## config.mk

```make
export PLATFORM = ihp-sg13g2
export DESIGN_NAME = centroid_tracker
export DESIGN_NICKNAME = d
export VERILOG_FILES = /design/src/rtl/centroid_tracker.sv
export SDC_FILE = /design/constraint.sdc
export NUM_CORES = 1
export LEC_CHECK = 0
export BUFFER_PORTS_ARGS = -buffer_cell sg13g2_buf_2
export CORE_MARGIN = 24
export CORE_UTILIZATION = 60
export DETAILED_ROUTE_END_ITERATION = 12
export PLACE_DENSITY = 0.89
export SLEW_MARGIN = 10
export SYNTH_ARGS = -nofsm -noshare
export SYNTH_HDL_FRONTEND = slang
export SYNTH_SLANG_ARGS = --single-unit
```

## constraint.sdc

```tcl
create_clock -name clk -period 5.43 [get_ports clk]
set_clock_uncertainty 0.05 [all_clocks]
set_input_delay 1.086 -clock clk [delete_from_list [all_inputs] [get_ports clk]]
set_output_delay 1.086 -clock clk [all_outputs]
set_load 0.01 [all_outputs]
```

## src/rtl/centroid_tracker.sv

```systemverilog
// centroid_tracker
// Accumulates the coordinates of marker-coloured pixels over a frame and, at
// frame end, divides the sums by the hit count to produce the blob centre.
// Two restoring dividers (X and Y) share the hit count as divisor and retire
// one quotient bit per clock. The next frame keeps accumulating meanwhile.
// The ready strobe is suppressed on the first good frame after losing track,
// so downstream gesture detectors never see a jump from a stale centre.

`timescale 1ns/1ps

module centroid_tracker #(
    parameter int unsigned MIN_PIXELS = 64
) (
    input  logic       clk,
    input  logic       rst,
    input  logic       pix_valid,
    input  logic [9:0] pix_x,
    input  logic [9:0] pix_y,
    input  logic       pix_hit,
    input  logic       frame_end,
    output logic [9:0] X_center,
    output logic [9:0] Y_center,
    output logic       ready,
    output logic       track_valid
);

    localparam logic [1:0] ST_IDLE_ACC = 2'd0;
    localparam logic [1:0] ST_DIVIDE   = 2'd1;
    localparam logic [1:0] ST_UPDATE   = 2'd2;

    localparam logic [4:0]  DIV_STEPS = 5'd28;
    localparam logic [18:0] MIN_CNT   = 19'(MIN_PIXELS);

    logic [1:0]  state_q,      state_d;
    logic [27:0] sumX_q,       sumX_d;
    logic [27:0] sumY_q,       sumY_d;
    logic [18:0] cnt_q,        cnt_d;
    logic [18:0] divisor_q,    divisor_d;
    logic [27:0] quoX_q,       quoX_d;
    logic [27:0] quoY_q,       quoY_d;
    logic [19:0] remX_q,       remX_d;
    logic [19:0] remY_q,       remY_d;
    logic [4:0]  step_q,       step_d;
    logic [9:0]  xCenter_q,    xCenter_d;
    logic [9:0]  yCenter_q,    yCenter_d;
    logic        ready_q,      ready_d;
    logic        trackValid_q, trackValid_d;

    logic        hitNow;
    logic [27:0] hitX;
    logic [27:0] hitY;
    logic [27:0] snapX;
    logic [27:0] snapY;
    logic [18:0] snapCnt;
    logic        enoughHits;

    // One restoring-division step: shift the next dividend bit into the
    // partial remainder, subtract the divisor if it fits, and shift the
    // resulting quotient bit into the low end of the dividend register.
    function automatic logic [47:0] divStep(
        input logic [19:0] rem,
        input logic [27:0] quo,
        input logic [18:0] dvs
    );
        logic [19:0] trial;
        trial = {rem[18:0], quo[27]};
        if (trial >= {1'b0, dvs}) begin
            divStep = {trial - {1'b0, dvs}, quo[26:0], 1'b1};
        end else begin
            divStep = {trial, quo[26:0], 1'b0};
        end
    endfunction

    // Frame totals including a hit that coincides with frame_end.
    always_comb begin
        hitNow     = pix_valid & pix_hit;
        hitX       = hitNow ? {18'd0, pix_x} : 28'd0;
        hitY       = hitNow ? {18'd0, pix_y} : 28'd0;
        snapX      = sumX_q + hitX;
        snapY      = sumY_q + hitY;
        snapCnt    = cnt_q + {18'd0, hitNow};
        enoughHits = (snapCnt >= MIN_CNT);
    end

    // Next-state logic: accumulation, frame-end snapshot, division, update.
    always_comb begin
        state_d      = state_q;
        sumX_d       = sumX_q;
        sumY_d       = sumY_q;
        cnt_d        = cnt_q;
        divisor_d    = divisor_q;
        quoX_d       = quoX_q;
        quoY_d       = quoY_q;
        remX_d       = remX_q;
        remY_d       = remY_q;
        step_d       = step_q;
        xCenter_d    = xCenter_q;
        yCenter_d    = yCenter_q;
        ready_d      = 1'b0;
        trackValid_d = trackValid_q;

        // Accumulators always restart at frame_end, even when that frame
        // is dropped because the divider is still busy.
        if (frame_end) begin
            sumX_d = 28'd0;
            sumY_d = 28'd0;
            cnt_d  = 19'd0;
        end else if (hitNow) begin
            sumX_d = snapX;
            sumY_d = snapY;
            cnt_d  = snapCnt;
        end

        case (state_q)
            ST_IDLE_ACC: begin
                if (frame_end) begin
                    divisor_d = snapCnt;
                    quoX_d    = snapX;
                    quoY_d    = snapY;
                    remX_d    = 20'd0;
                    remY_d    = 20'd0;
                    step_d    = 5'd0;
                    if (enoughHits) begin
                        state_d = ST_DIVIDE;
                    end else begin
                        trackValid_d = 1'b0;
                    end
                end
            end

            ST_DIVIDE: begin
                if (step_q != DIV_STEPS) begin
                    {remX_d, quoX_d} = divStep(remX_q, quoX_q, divisor_q);
                    {remY_d, quoY_d} = divStep(remY_q, quoY_q, divisor_q);
                    step_d           = step_q + 5'd1;
                end else begin
                    xCenter_d    = quoX_q[9:0];
                    yCenter_d    = quoY_q[9:0];
                    ready_d      = trackValid_q;
                    trackValid_d = 1'b1;
                    state_d      = ST_UPDATE;
                end
            end

            ST_UPDATE: begin
                state_d = ST_IDLE_ACC;
            end

            default: begin
                state_d = ST_IDLE_ACC;
            end
        endcase
    end

    // State registers; reset abandons any division in flight.
    always_ff @(posedge clk or negedge rst) begin
        if (!rst) begin
            state_q      <= ST_IDLE_ACC;
            sumX_q       <= 28'd0;
            sumY_q       <= 28'd0;
            cnt_q        <= 19'd0;
            divisor_q    <= 19'd0;
            quoX_q       <= 28'd0;
            quoY_q       <= 28'd0;
            remX_q       <= 20'd0;
            remY_q       <= 20'd0;
            step_q       <= 5'd0;
            xCenter_q    <= 10'd0;
            yCenter_q    <= 10'd0;
            ready_q      <= 1'b0;
            trackValid_q <= 1'b0;
        end else begin
            state_q      <= state_d;
            sumX_q       <= sumX_d;
            sumY_q       <= sumY_d;
            cnt_q        <= cnt_d;
            divisor_q    <= divisor_d;
            quoX_q       <= quoX_d;
            quoY_q       <= quoY_d;
            remX_q       <= remX_d;
            remY_q       <= remY_d;
            step_q       <= step_d;
            xCenter_q    <= xCenter_d;
            yCenter_q    <= yCenter_d;
            ready_q      <= ready_d;
            trackValid_q <= trackValid_d;
        end
    end

    assign X_center    = xCenter_q;
    assign Y_center    = yCenter_q;
    assign ready       = ready_q;
    assign track_valid = trackValid_q;

endmodule

```

-- Word-level counts from Yosys, hierarchy flattened
Index checks and enable logic that the tools add are counted.
- input port bits: 25
- flip-flop bits (word level): 217
- multiplexer cells: 34
- equality and inequality tests: 7
- order comparisons: 3
- add/subtract/negate cells: 6
- reductions and logical operators: 8
- bitwise logic cells: 2
- operator list (operator ; count):
    28-bit two-way mux ; 8
    28-bit case mux with 2 select lines ; 2
    19-bit two-way mux ; 5
    47-bit two-way mux ; 2
    19-bit case mux with 2 select lines ; 2
    28-bit by 10-bit adder with 28-bit output ; 2
    20-bit by 19-bit greater-or-equal comparator with 1-bit output ; 2
    19-bit subtractor ; 2
    10-bit two-way mux ; 2
    19-bit by 1-bit adder with 19-bit output ; 1
    19-bit by 7-bit greater-or-equal comparator with 1-bit output (second input constant) ; 1
    5-bit two-way mux ; 2
    2-bit inequality test (second input constant) ; 5
    5-bit case mux with 2 select lines ; 1
    2-bit two-way mux ; 3
    3-bit AND reduction ; 2
    5-bit by 1-bit adder with 5-bit output (second input constant) ; 1
    1-bit two-way mux ; 5
    5-bit inequality test (second input constant) ; 1
    2-bit case mux with 2 select lines ; 1
    2-bit AND reduction ; 2
    4-bit AND reduction ; 1
    2-bit nonzero test ; 2
    2-bit by 1-bit == test with 1-bit output (second input constant) ; 1
    4 further kinds ; 4

-- Longest topological paths before layout
Gate-level depths: netlist of run 1.
- depth after elaboration: 6
- depth in mapped cells: 14
- gate-level depth less buffers: 11

-- Worst setup path before layout of run 1
OpenSTA, ideal clock, no wires.
- path type: in2reg
- from: input pix_hit
- to: register trackValid_q (netlist: track_valid)
- setup slack: 2.495 ns
- cell stages on the path: 14
- arrival time: 2.765 ns
- cell sequence: and4_1 -> buf_2 -> nand4_1 -> nor2_2 -> and4_1 -> and3_1 -> buf_2 -> and4_1 -> buf_2 -> and4_1 -> nand3_1 -> o21ai_1 -> nand2_1 -> a21o_1
- longest elaborated chain between the ends: 5
- RTL lines (what ; RTL line ; source):
    from (decl) ; 19 ; input logic pix_hit,
    1-bit bitwise AND ; 76 ; hitNow = pix_valid & pix_hit;
    19-bit by 1-bit adder with 19-bit output ; 81 ; snapCnt = cnt_q + {18'd0, hitNow};
    19-bit by 7-bit greater-or-equal comparator with 1-bit output ; 82 ; enoughHits = (snapCnt >= MIN_CNT);
    2-bit inequality test (no source line) ; n/a ;
    4-bit AND reduction (no source line) ; n/a ;
    to (signal assigned) ; 186 ; trackValid_q <= trackValid_d;
    to (decl) ; 47 ; logic trackValid_q, trackValid_d;
Every way passes these cells.
A chain may end at the register's enable or synchronous reset.

-- Worst setup path after layout of run 1
- from: input pix_y[0]
- to: register quoY_q[12]
- longest elaborated chain between the ends: 4
- RTL lines (what ; RTL line ; source):
    from (decl) ; 18 ; input logic [9:0] pix_y,
    10-bit two-way mux ; 78 ; hitY = hitNow ? {18'd0, pix_y} : 28'd0;
    28-bit by 10-bit adder with 28-bit output ; 80 ; snapY = sumY_q + hitY;
    28-bit two-way mux ; 116 ; if (frame_end) begin
    28-bit case mux with 2 select lines ; 114 ; case (state_q)
    to (signal assigned) ; 179 ; quoY_q <= quoY_d;
    to (decl) ; 40 ; logic [27:0] quoY_q, quoY_d;
Every way passes these cells. The select of a mux whose other input is x is not followed.

==> results of run 1 <==
critical path, stage by stage:
cell and delay [ps]:
buf_2 70, a21o_2 130, a221oi_1 240, or4_1 200
a21oi_2 100, nor4_2 150, o21ai_1 140, a221oi_1 370
nor3_2 160, buf_1 190, nand3_1 100, xor2_1 150
o21ai_1 90
cell type report:
cell class | instances | area [um^2] | area share
Multi-Input combinational cell | 1051 | 10700 | 0.438
Sequential cell | 217 | 10600 | 0.436
Clock buffer | 34 | 1430 | 0.0588
Timing Repair Buffer | 174 | 1350 | 0.0553
Inverter | 50 | 272 | 0.0112
Clock inverter | 1 | 5.44 | 0.000223
power breakdown:
group | switching [mW] | internal, mW
Sequential | 0.0847 | 2.32
Clock | 0.459 | 0.839
Combinational | 0.398 | 0.236
cells in the final DEF, fill, tap and decap left out, types with 3 or more instances in the layout:
cell,n
dfrbpq_1,217
nor2_1,160
o21ai_1,134
buf_1,128
nand2_1,122
nand3_1,103
xnor2_1,75
a22oi_1,69
inv_1,51
xor2_1,49
buf_2,46
nand4_1,42
a21oi_1,39
nor2b_1,30
buf_16,29
mux2_1,27
and2_1,23
or4_1,22
nand2b_1,21
nor3_1,21
nand3b_1,20
a221oi_1,17
or2_1,14
a21o_1,14
nor4_1,14
and3_1,10
and4_1,9
buf_8,5
or3_1,4
a21oi_2,3
metal layers:
metal / routed length [um] / up-vias / track usage
Metal1: - / 5337 / -
Metal2: 21900 / 5038 / 0.248
Metal3: 17200 / 469 / 0.134
Metal4: 2680 / 0 / 0.00425
Metal5: 0 / - / 0
sequential cells by signal, summed over array words and instances, names as in the netlist:
signal,cells
sumX_q,28
quoY_q,28
remX_q,19
ready,1
cnt_q,19
quoX_q,28
step_q,5
state_q,2
sumY_q,28
divisor_q,19
X_center,10
track_valid,1
remY_q,19
Y_center,10
worst min-delay path by stage:
stage                         endpoint         start  cells past startpoint
after floorplan           divisor_q[0]  divisor_q[0]                      2
final                            ready   track_valid                      1
after global placement           ready   track_valid                      1
after global routing       Y_center[1]   Y_center[1]                      1
after detailed placement         ready   track_valid                      1
after CTS                        ready   track_valid                      1
logic make-up (layout without fill, tap and decap cells):
| group | count (synthesis) | after routing | share of synthesized area |
|---|---|---|---|
| simple gates | 623 | 623 | 0.248 |
| compound gates | 277 | 277 | 0.124 |
| flops | 217 | 217 | 0.471 |
| buf+inv | 168 | 259 | 0.0557 |
| xor+xnor | 124 | 124 | 0.0798 |
| mux | 27 | 27 | 0.0217 |
metrics by stage:
step	power (mW)	setup WS [ps]
3_5_place_dp	3.03	2200
3_3_place_gp	3.00	2280
2_1_floorplan	2.88	2500
6_report	4.34	2340
4_1_cts	4.33	2410
5_1_grt	4.47	2190
==> results_dict.tcl, run 1 <==
set metrics [dict create \
    r2r_setup_slack_ps 2610 \
    drt_iter0_drc 726 \
    synth_top_cell_area_share 0.471 \
    crit_start "pix_y[0]" \
    dp_hpwl_um 30400 \
    finalCritPeriodShare 0.568 \
    cts_sinks 217 \
    ys_top_cells_by_area "dfrbpq_1 47%, o21ai_1 5.4%, nor2_1 5.1%, xnor2_1 4.8%, nand3_1 4.1%" \
    ctsResizeCount 0 \
    reg2reg_depth 14 \
    wl_per_cell_um 27.4 \
    ctsHoldBuffers 0 \
    hold_violations 0 \
    period_minus_slack_ps 3090 \
    yosys.area.top_type "dfrbpq_1" \
    initial_core_util 0.616 \
    synth_cells 1436 \
    syn_nets 1461 \
    grt_max_degree 9 \
    cts_tree "done" \
    n_fill_cell 1609 \
    design_area_mm2 0.0244 \
    clockBufferDepth 3 \
    place_congestion 0.499 \
    hold_path_class "register to register" \
    core-area_mm2 0.0367 \
    clkTransAtPathRegs_ps 30 \
    syn_avg_cell_area_um2 15.7 \
    yosys_warnings 1 \
    setup.worst_path.class "primary input to register" \
    max_clock_freq_mhz 324 \
    worst_ep_arrival_time_ps 3200 \
    cts_inserted_buffers 33 \
    grt_first_pass_wirelength_um 67500 \
    io_pins 47 \
    grt-ovfl-total 0 \
    tns_ps 0 \
    tapCellCount 0 \
    htree_num_levels 2 \
    tightest_slew_ps 556 \
    drc 0 \
    cp_max_fo 7 \
    grt_pass1_vias 10321 \
    port_buffers 46 \
    drt_wl_total_um 41800 \
    antenna_found_initial 0 \
    report.final.slew_viol_count 0 \
    clk_latency_ps 310 \
    viasPerCell 7.10 \
    diodes 0 \
    synth-seq-cells 217 \
    num_rows 50 \
    cts_setup_buffers 0 \
    utilization 0.665 \
    endpoint "quoY_q[12]" \
    placedInstanceArea_mm2 0.0229 \
    power_density_mw_per_mm2 178 \
    netlist_area_mm2 0.0226 \
    grt_use_total 0.0935 \
    area_growth_pct 7.98 \
    synth_cell_types 36 \
    timing.rr.end "remX_q[0]" \
    cp.required_ps 5540 \
    cp-end-kind "register" \
    synth.most_common_cell "dfrbpq_1" \
    worst_setup_path_start_kind "primary input" \
    stdcell_count 1527 \
    drv_fanout 0 \
    final_layout_size_suffix_gt1_frac 0.0602 \
    dp_cells 1492 \
    postRouteAntennaNets 0 \
    power_leakage_nw 935 \
    seq_area_frac_synth 0.471 \
    maxSlewHeadroom 0.778 \
    nets 1552 \
    die_w_um 242 \
    status "finished, final reports clean" \
    reg2reg_from "divisor_q[5]" \
    grt_setup_unrepaired "false" \
    holdWs_ps 251 \
    dr.pass1.iters 5 \
    dieHeight_um 242 \
    dr_total_vias 10844 \
    max-vdd-ir-drop_mv 2.33 \
    dieArea_mm2 0.0585 \
    synth_ff_type "dfrbpq_1" \
    setup_viol 0 \
    synth_common_cells "217 x dfrbpq_1, 160 x nor2_1, 134 x o21ai_1" \
    drv_cap 0 \
    clockRootBuffer "buf_8" \
]
Note: power is estimated with default switching activity, not from simulation.
==> run 2, diff against run 1 <==
--- a/config.mk
+++ b/config.mk
@@ -5,11 +5,12 @@
 export SDC_FILE = /design/constraint.sdc
 export NUM_CORES = 1
 export LEC_CHECK = 0
+export ABC_AREA = 1
 export BUFFER_PORTS_ARGS = -buffer_cell sg13g2_buf_2
 export CORE_MARGIN = 24
 export CORE_UTILIZATION = 60
 export DETAILED_ROUTE_END_ITERATION = 12
-export PLACE_DENSITY = 0.89
+export PLACE_DENSITY = 0.9
 export SLEW_MARGIN = 10
 export SYNTH_ARGS = -nofsm -noshare
 export SYNTH_HDL_FRONTEND = slang
==> constraint.sdc (replaced) <==
create_clock -name clk -period 2.94 [get_ports clk]
set_clock_uncertainty 0.05 [all_clocks]
set_input_delay 0.588 -clock clk [delete_from_list [all_inputs] [get_ports clk]]
set_output_delay 0.588 -clock clk [all_outputs]
set_load 0.01 [all_outputs]
==> results_dict.tcl, run 2 <==
set metrics [dict create \
    core-area_mm2 0.0338 \
    synth-seq-cells 217 \
    drc 0 \
    drv_cap 0 \
    dp_slack_ps -371 \
    syn_avg_cell_area_um2 15.1 \
    cp_max_fo 5 \
    setup_viol 6 \
    tightest_slew_ps 447 \
    drv_fanout 0 \
    synth.most_common_cell "dfrbpq_1" \
    crit_family "simple AND/OR/NAND/NOR gates" \
    htree_num_levels 2 \
    p_switching_mw 3.55 \
    power_density_mw_per_mm2 481 \
    clkTransAtPathRegs_ps 30 \
    final_common_cell "dfrbpq_1" \
    nets 1620 \
    synth_cells 1384 \
    tns_ps -197 \
    path_buf_inv 4 \
    grt_setup_unrepaired "true" \
    synthMuxAreaShare 0.0157 \
    cts_inserted_buffers 33 \
    synth_common_cells "217 x dfrbpq_1, 204 x nand2_1, 190 x nor2_1" \
    synth-compound-area-share 0.125 \
    grt_pass1_vias 9727 \
    stdcell_count 1595 \
    seq_area_frac_synth 0.510 \
    placedInstanceArea_mm2 0.0219 \
    dp_hpwl_um 29000 \
    metal2_length_um 25000 \
    power_leakage_nw 806 \
    setup.worst_path.class "primary input to register" \
    clkPwrFrac 0.212 \
    cts_tree "done" \
    metal4WireLength_um 5740 \
    p_int_mw 7.94 \
    worst_setup_path_start_kind "primary input" \
    max-vdd-ir-drop_mv 6.24 \
    ys_top_cells_by_area "dfrbpq_1 51%, nand2_1 7.1%, nor2_1 6.6%, o21ai_1 4.9%, xnor2_1 4.5%" \
    hold_violations 0 \
    postRouteAntennaNets 0 \
    grt_first_pass_wirelength_um 66000 \
    die_w_um 234 \
    wl_metal3_um 16000 \
    grt_max_degree 9 \
    cp_common_cell "nand2_2" \
    worst_ep_arrival_time_ps 3130 \
    holdCritStartpoint "remX_q[18]" \
    dp_cells 1528 \
    switching_share 0.309 \
    status "finished with violations" \
    dr.pass1.iters 5 \
    cp.required_ps 3050 \
    report.final.slew_viol_count 0 \
    finalCritPeriodShare 1.03 \
    viasPerCell 6.92 \
    utilization 0.707 \
    slowest_delay_ps 210 \
    synth_ff_type "dfrbpq_1" \
    ctsHoldBuffers 0 \
    pwr-share-seq 0.486 \
    cp-end-kind "register" \
    tapCellCount 0 \
    period_minus_slack_ps 3020 \
    antenna_found_initial 0 \
    wl_per_cell_um 29.4 \
    clockBufferDepth 3 \
    clockRootBuffer "buf_8" \
    drt_wl_total_um 46800 \
    cp_slowest_cell "nand4_1" \
    final_cell_mix "217 x dfrbpq_1, 192 x nand2_1, 180 x nor2_1" \
    dieArea_mm2 0.0549 \
    synthSimpleGateAreaFrac 0.220 \
    num_rows 48 \
    grt_use_total 0.0992 \
    maxSlewHeadroom 0.822 \
    worst_slack_ps -80.4 \
    n_fill_cell 1388 \
    drt_iter0_drc 1149 \
    io_pins 47 \
    syn_nets 1409 \
    cts_sinks 217 \
    reg2reg_from "remY_q[0]" \
    violations "setup timing" \
    clk_latency_ps 300 \
    netlist_area_mm2 0.0208 \
    place_congestion 0.468 \
    initial_core_util 0.617 \
    dr_total_vias 11039 \
    synth_cell_types 33 \
    pwr-share-comb 0.302 \
    hold_path_class "register to register" \
    yosys.area.top_type "dfrbpq_1" \
    synth_comb_area_leader "simple AND/OR/NAND/NOR gates" \
    max_clock_freq_mhz 331 \
    diodes 0 \
    yosys_warnings 1 \
    crit_start "pix_valid" \
    final_layout_size_suffix_gt1_frac 0.108 \
    design_area_mm2 0.0239 \
    synth_top_cell_area_share 0.510 \
    dieHeight_um 234 \
    synth_xor_xnor_area_share 0.0606 \
    area_growth_pct 14.6 \
    grt-ovfl-total 0 \
    port_buffers 46 \
]
[run 2: cells by family after synthesis]
group,count (synthesis)
AO/OA/AOI/OAI,274
XOR/XNOR,87
buffers and inverters,223
flip-flops,217
multiplexers,18
AND/OR/NAND/NOR,565
[run 2: worst paths after layout]
check / endpoint / slack [ps] / cells past startpoint
hold / removal: remX_q[18] / 250 / 2
hold reg to reg: remX_q[18] / 250 / 2
min in group asynchronous: quoX_q[23] / 530 / 1
setup reg to reg: remY_q[0] / 70 / 28
max in group asynchronous: remY_q[18] / 1420 / 5
setup / recovery: quoY_q[23] / -80 / 25
[run 2: layer usage]
metal / track usage / vias up / part of all wire
Metal5: 0 / - / 0.0012
Metal4: 0.00469 / 12 / 0.12
Metal3: 0.127 / 822 / 0.34
Metal2: 0.283 / 5122 / 0.53
Metal1: - / 5083 / -
[run 2: metrics by stage]
step	hold slack, ps	total power, mW
floorplan	218	7.83
detailed placement	232	8.74
CTS	250	11.2
finish	252	11.5
global route	264	12.0
global placement	234	8.51
[run 2: worst min-delay path, delay by kind of cell (launching register included)]
family	cells	cell delay, ps
and+or+nand+nor	2	90
DFF	1	180
[run 2: power groups by stage]
stage                     combinational (mW)  sequential, mW  clock (mW)
after detailed placement                3.17            5.57           0
after floorplan                         2.42            5.41           0
after global placement                  2.97            5.53           0
after global routing                    3.81            5.63        2.52
final                                   3.47            5.58        2.44
after CTS                               3.25            5.55        2.40
[run 2: layout make-up]
class	instances	area, um^2	share of cell area
flip-flops and latches	217	10600	0.445
multi-input cells	944	8920	0.373
repair buffers	237	2000	0.0839
clock buffers	34	1430	0.0600
inverters	162	896	0.0375
clock inverters	1	5.44	0.000228
[run 2: what timing repair did]
action	CTS	global route
resized for setup	4	51
pin swaps	2	31
hold endpoints to repair	0	0
setup endpoints to repair	3	68
setup buffers	1	31
gates cloned	0	0
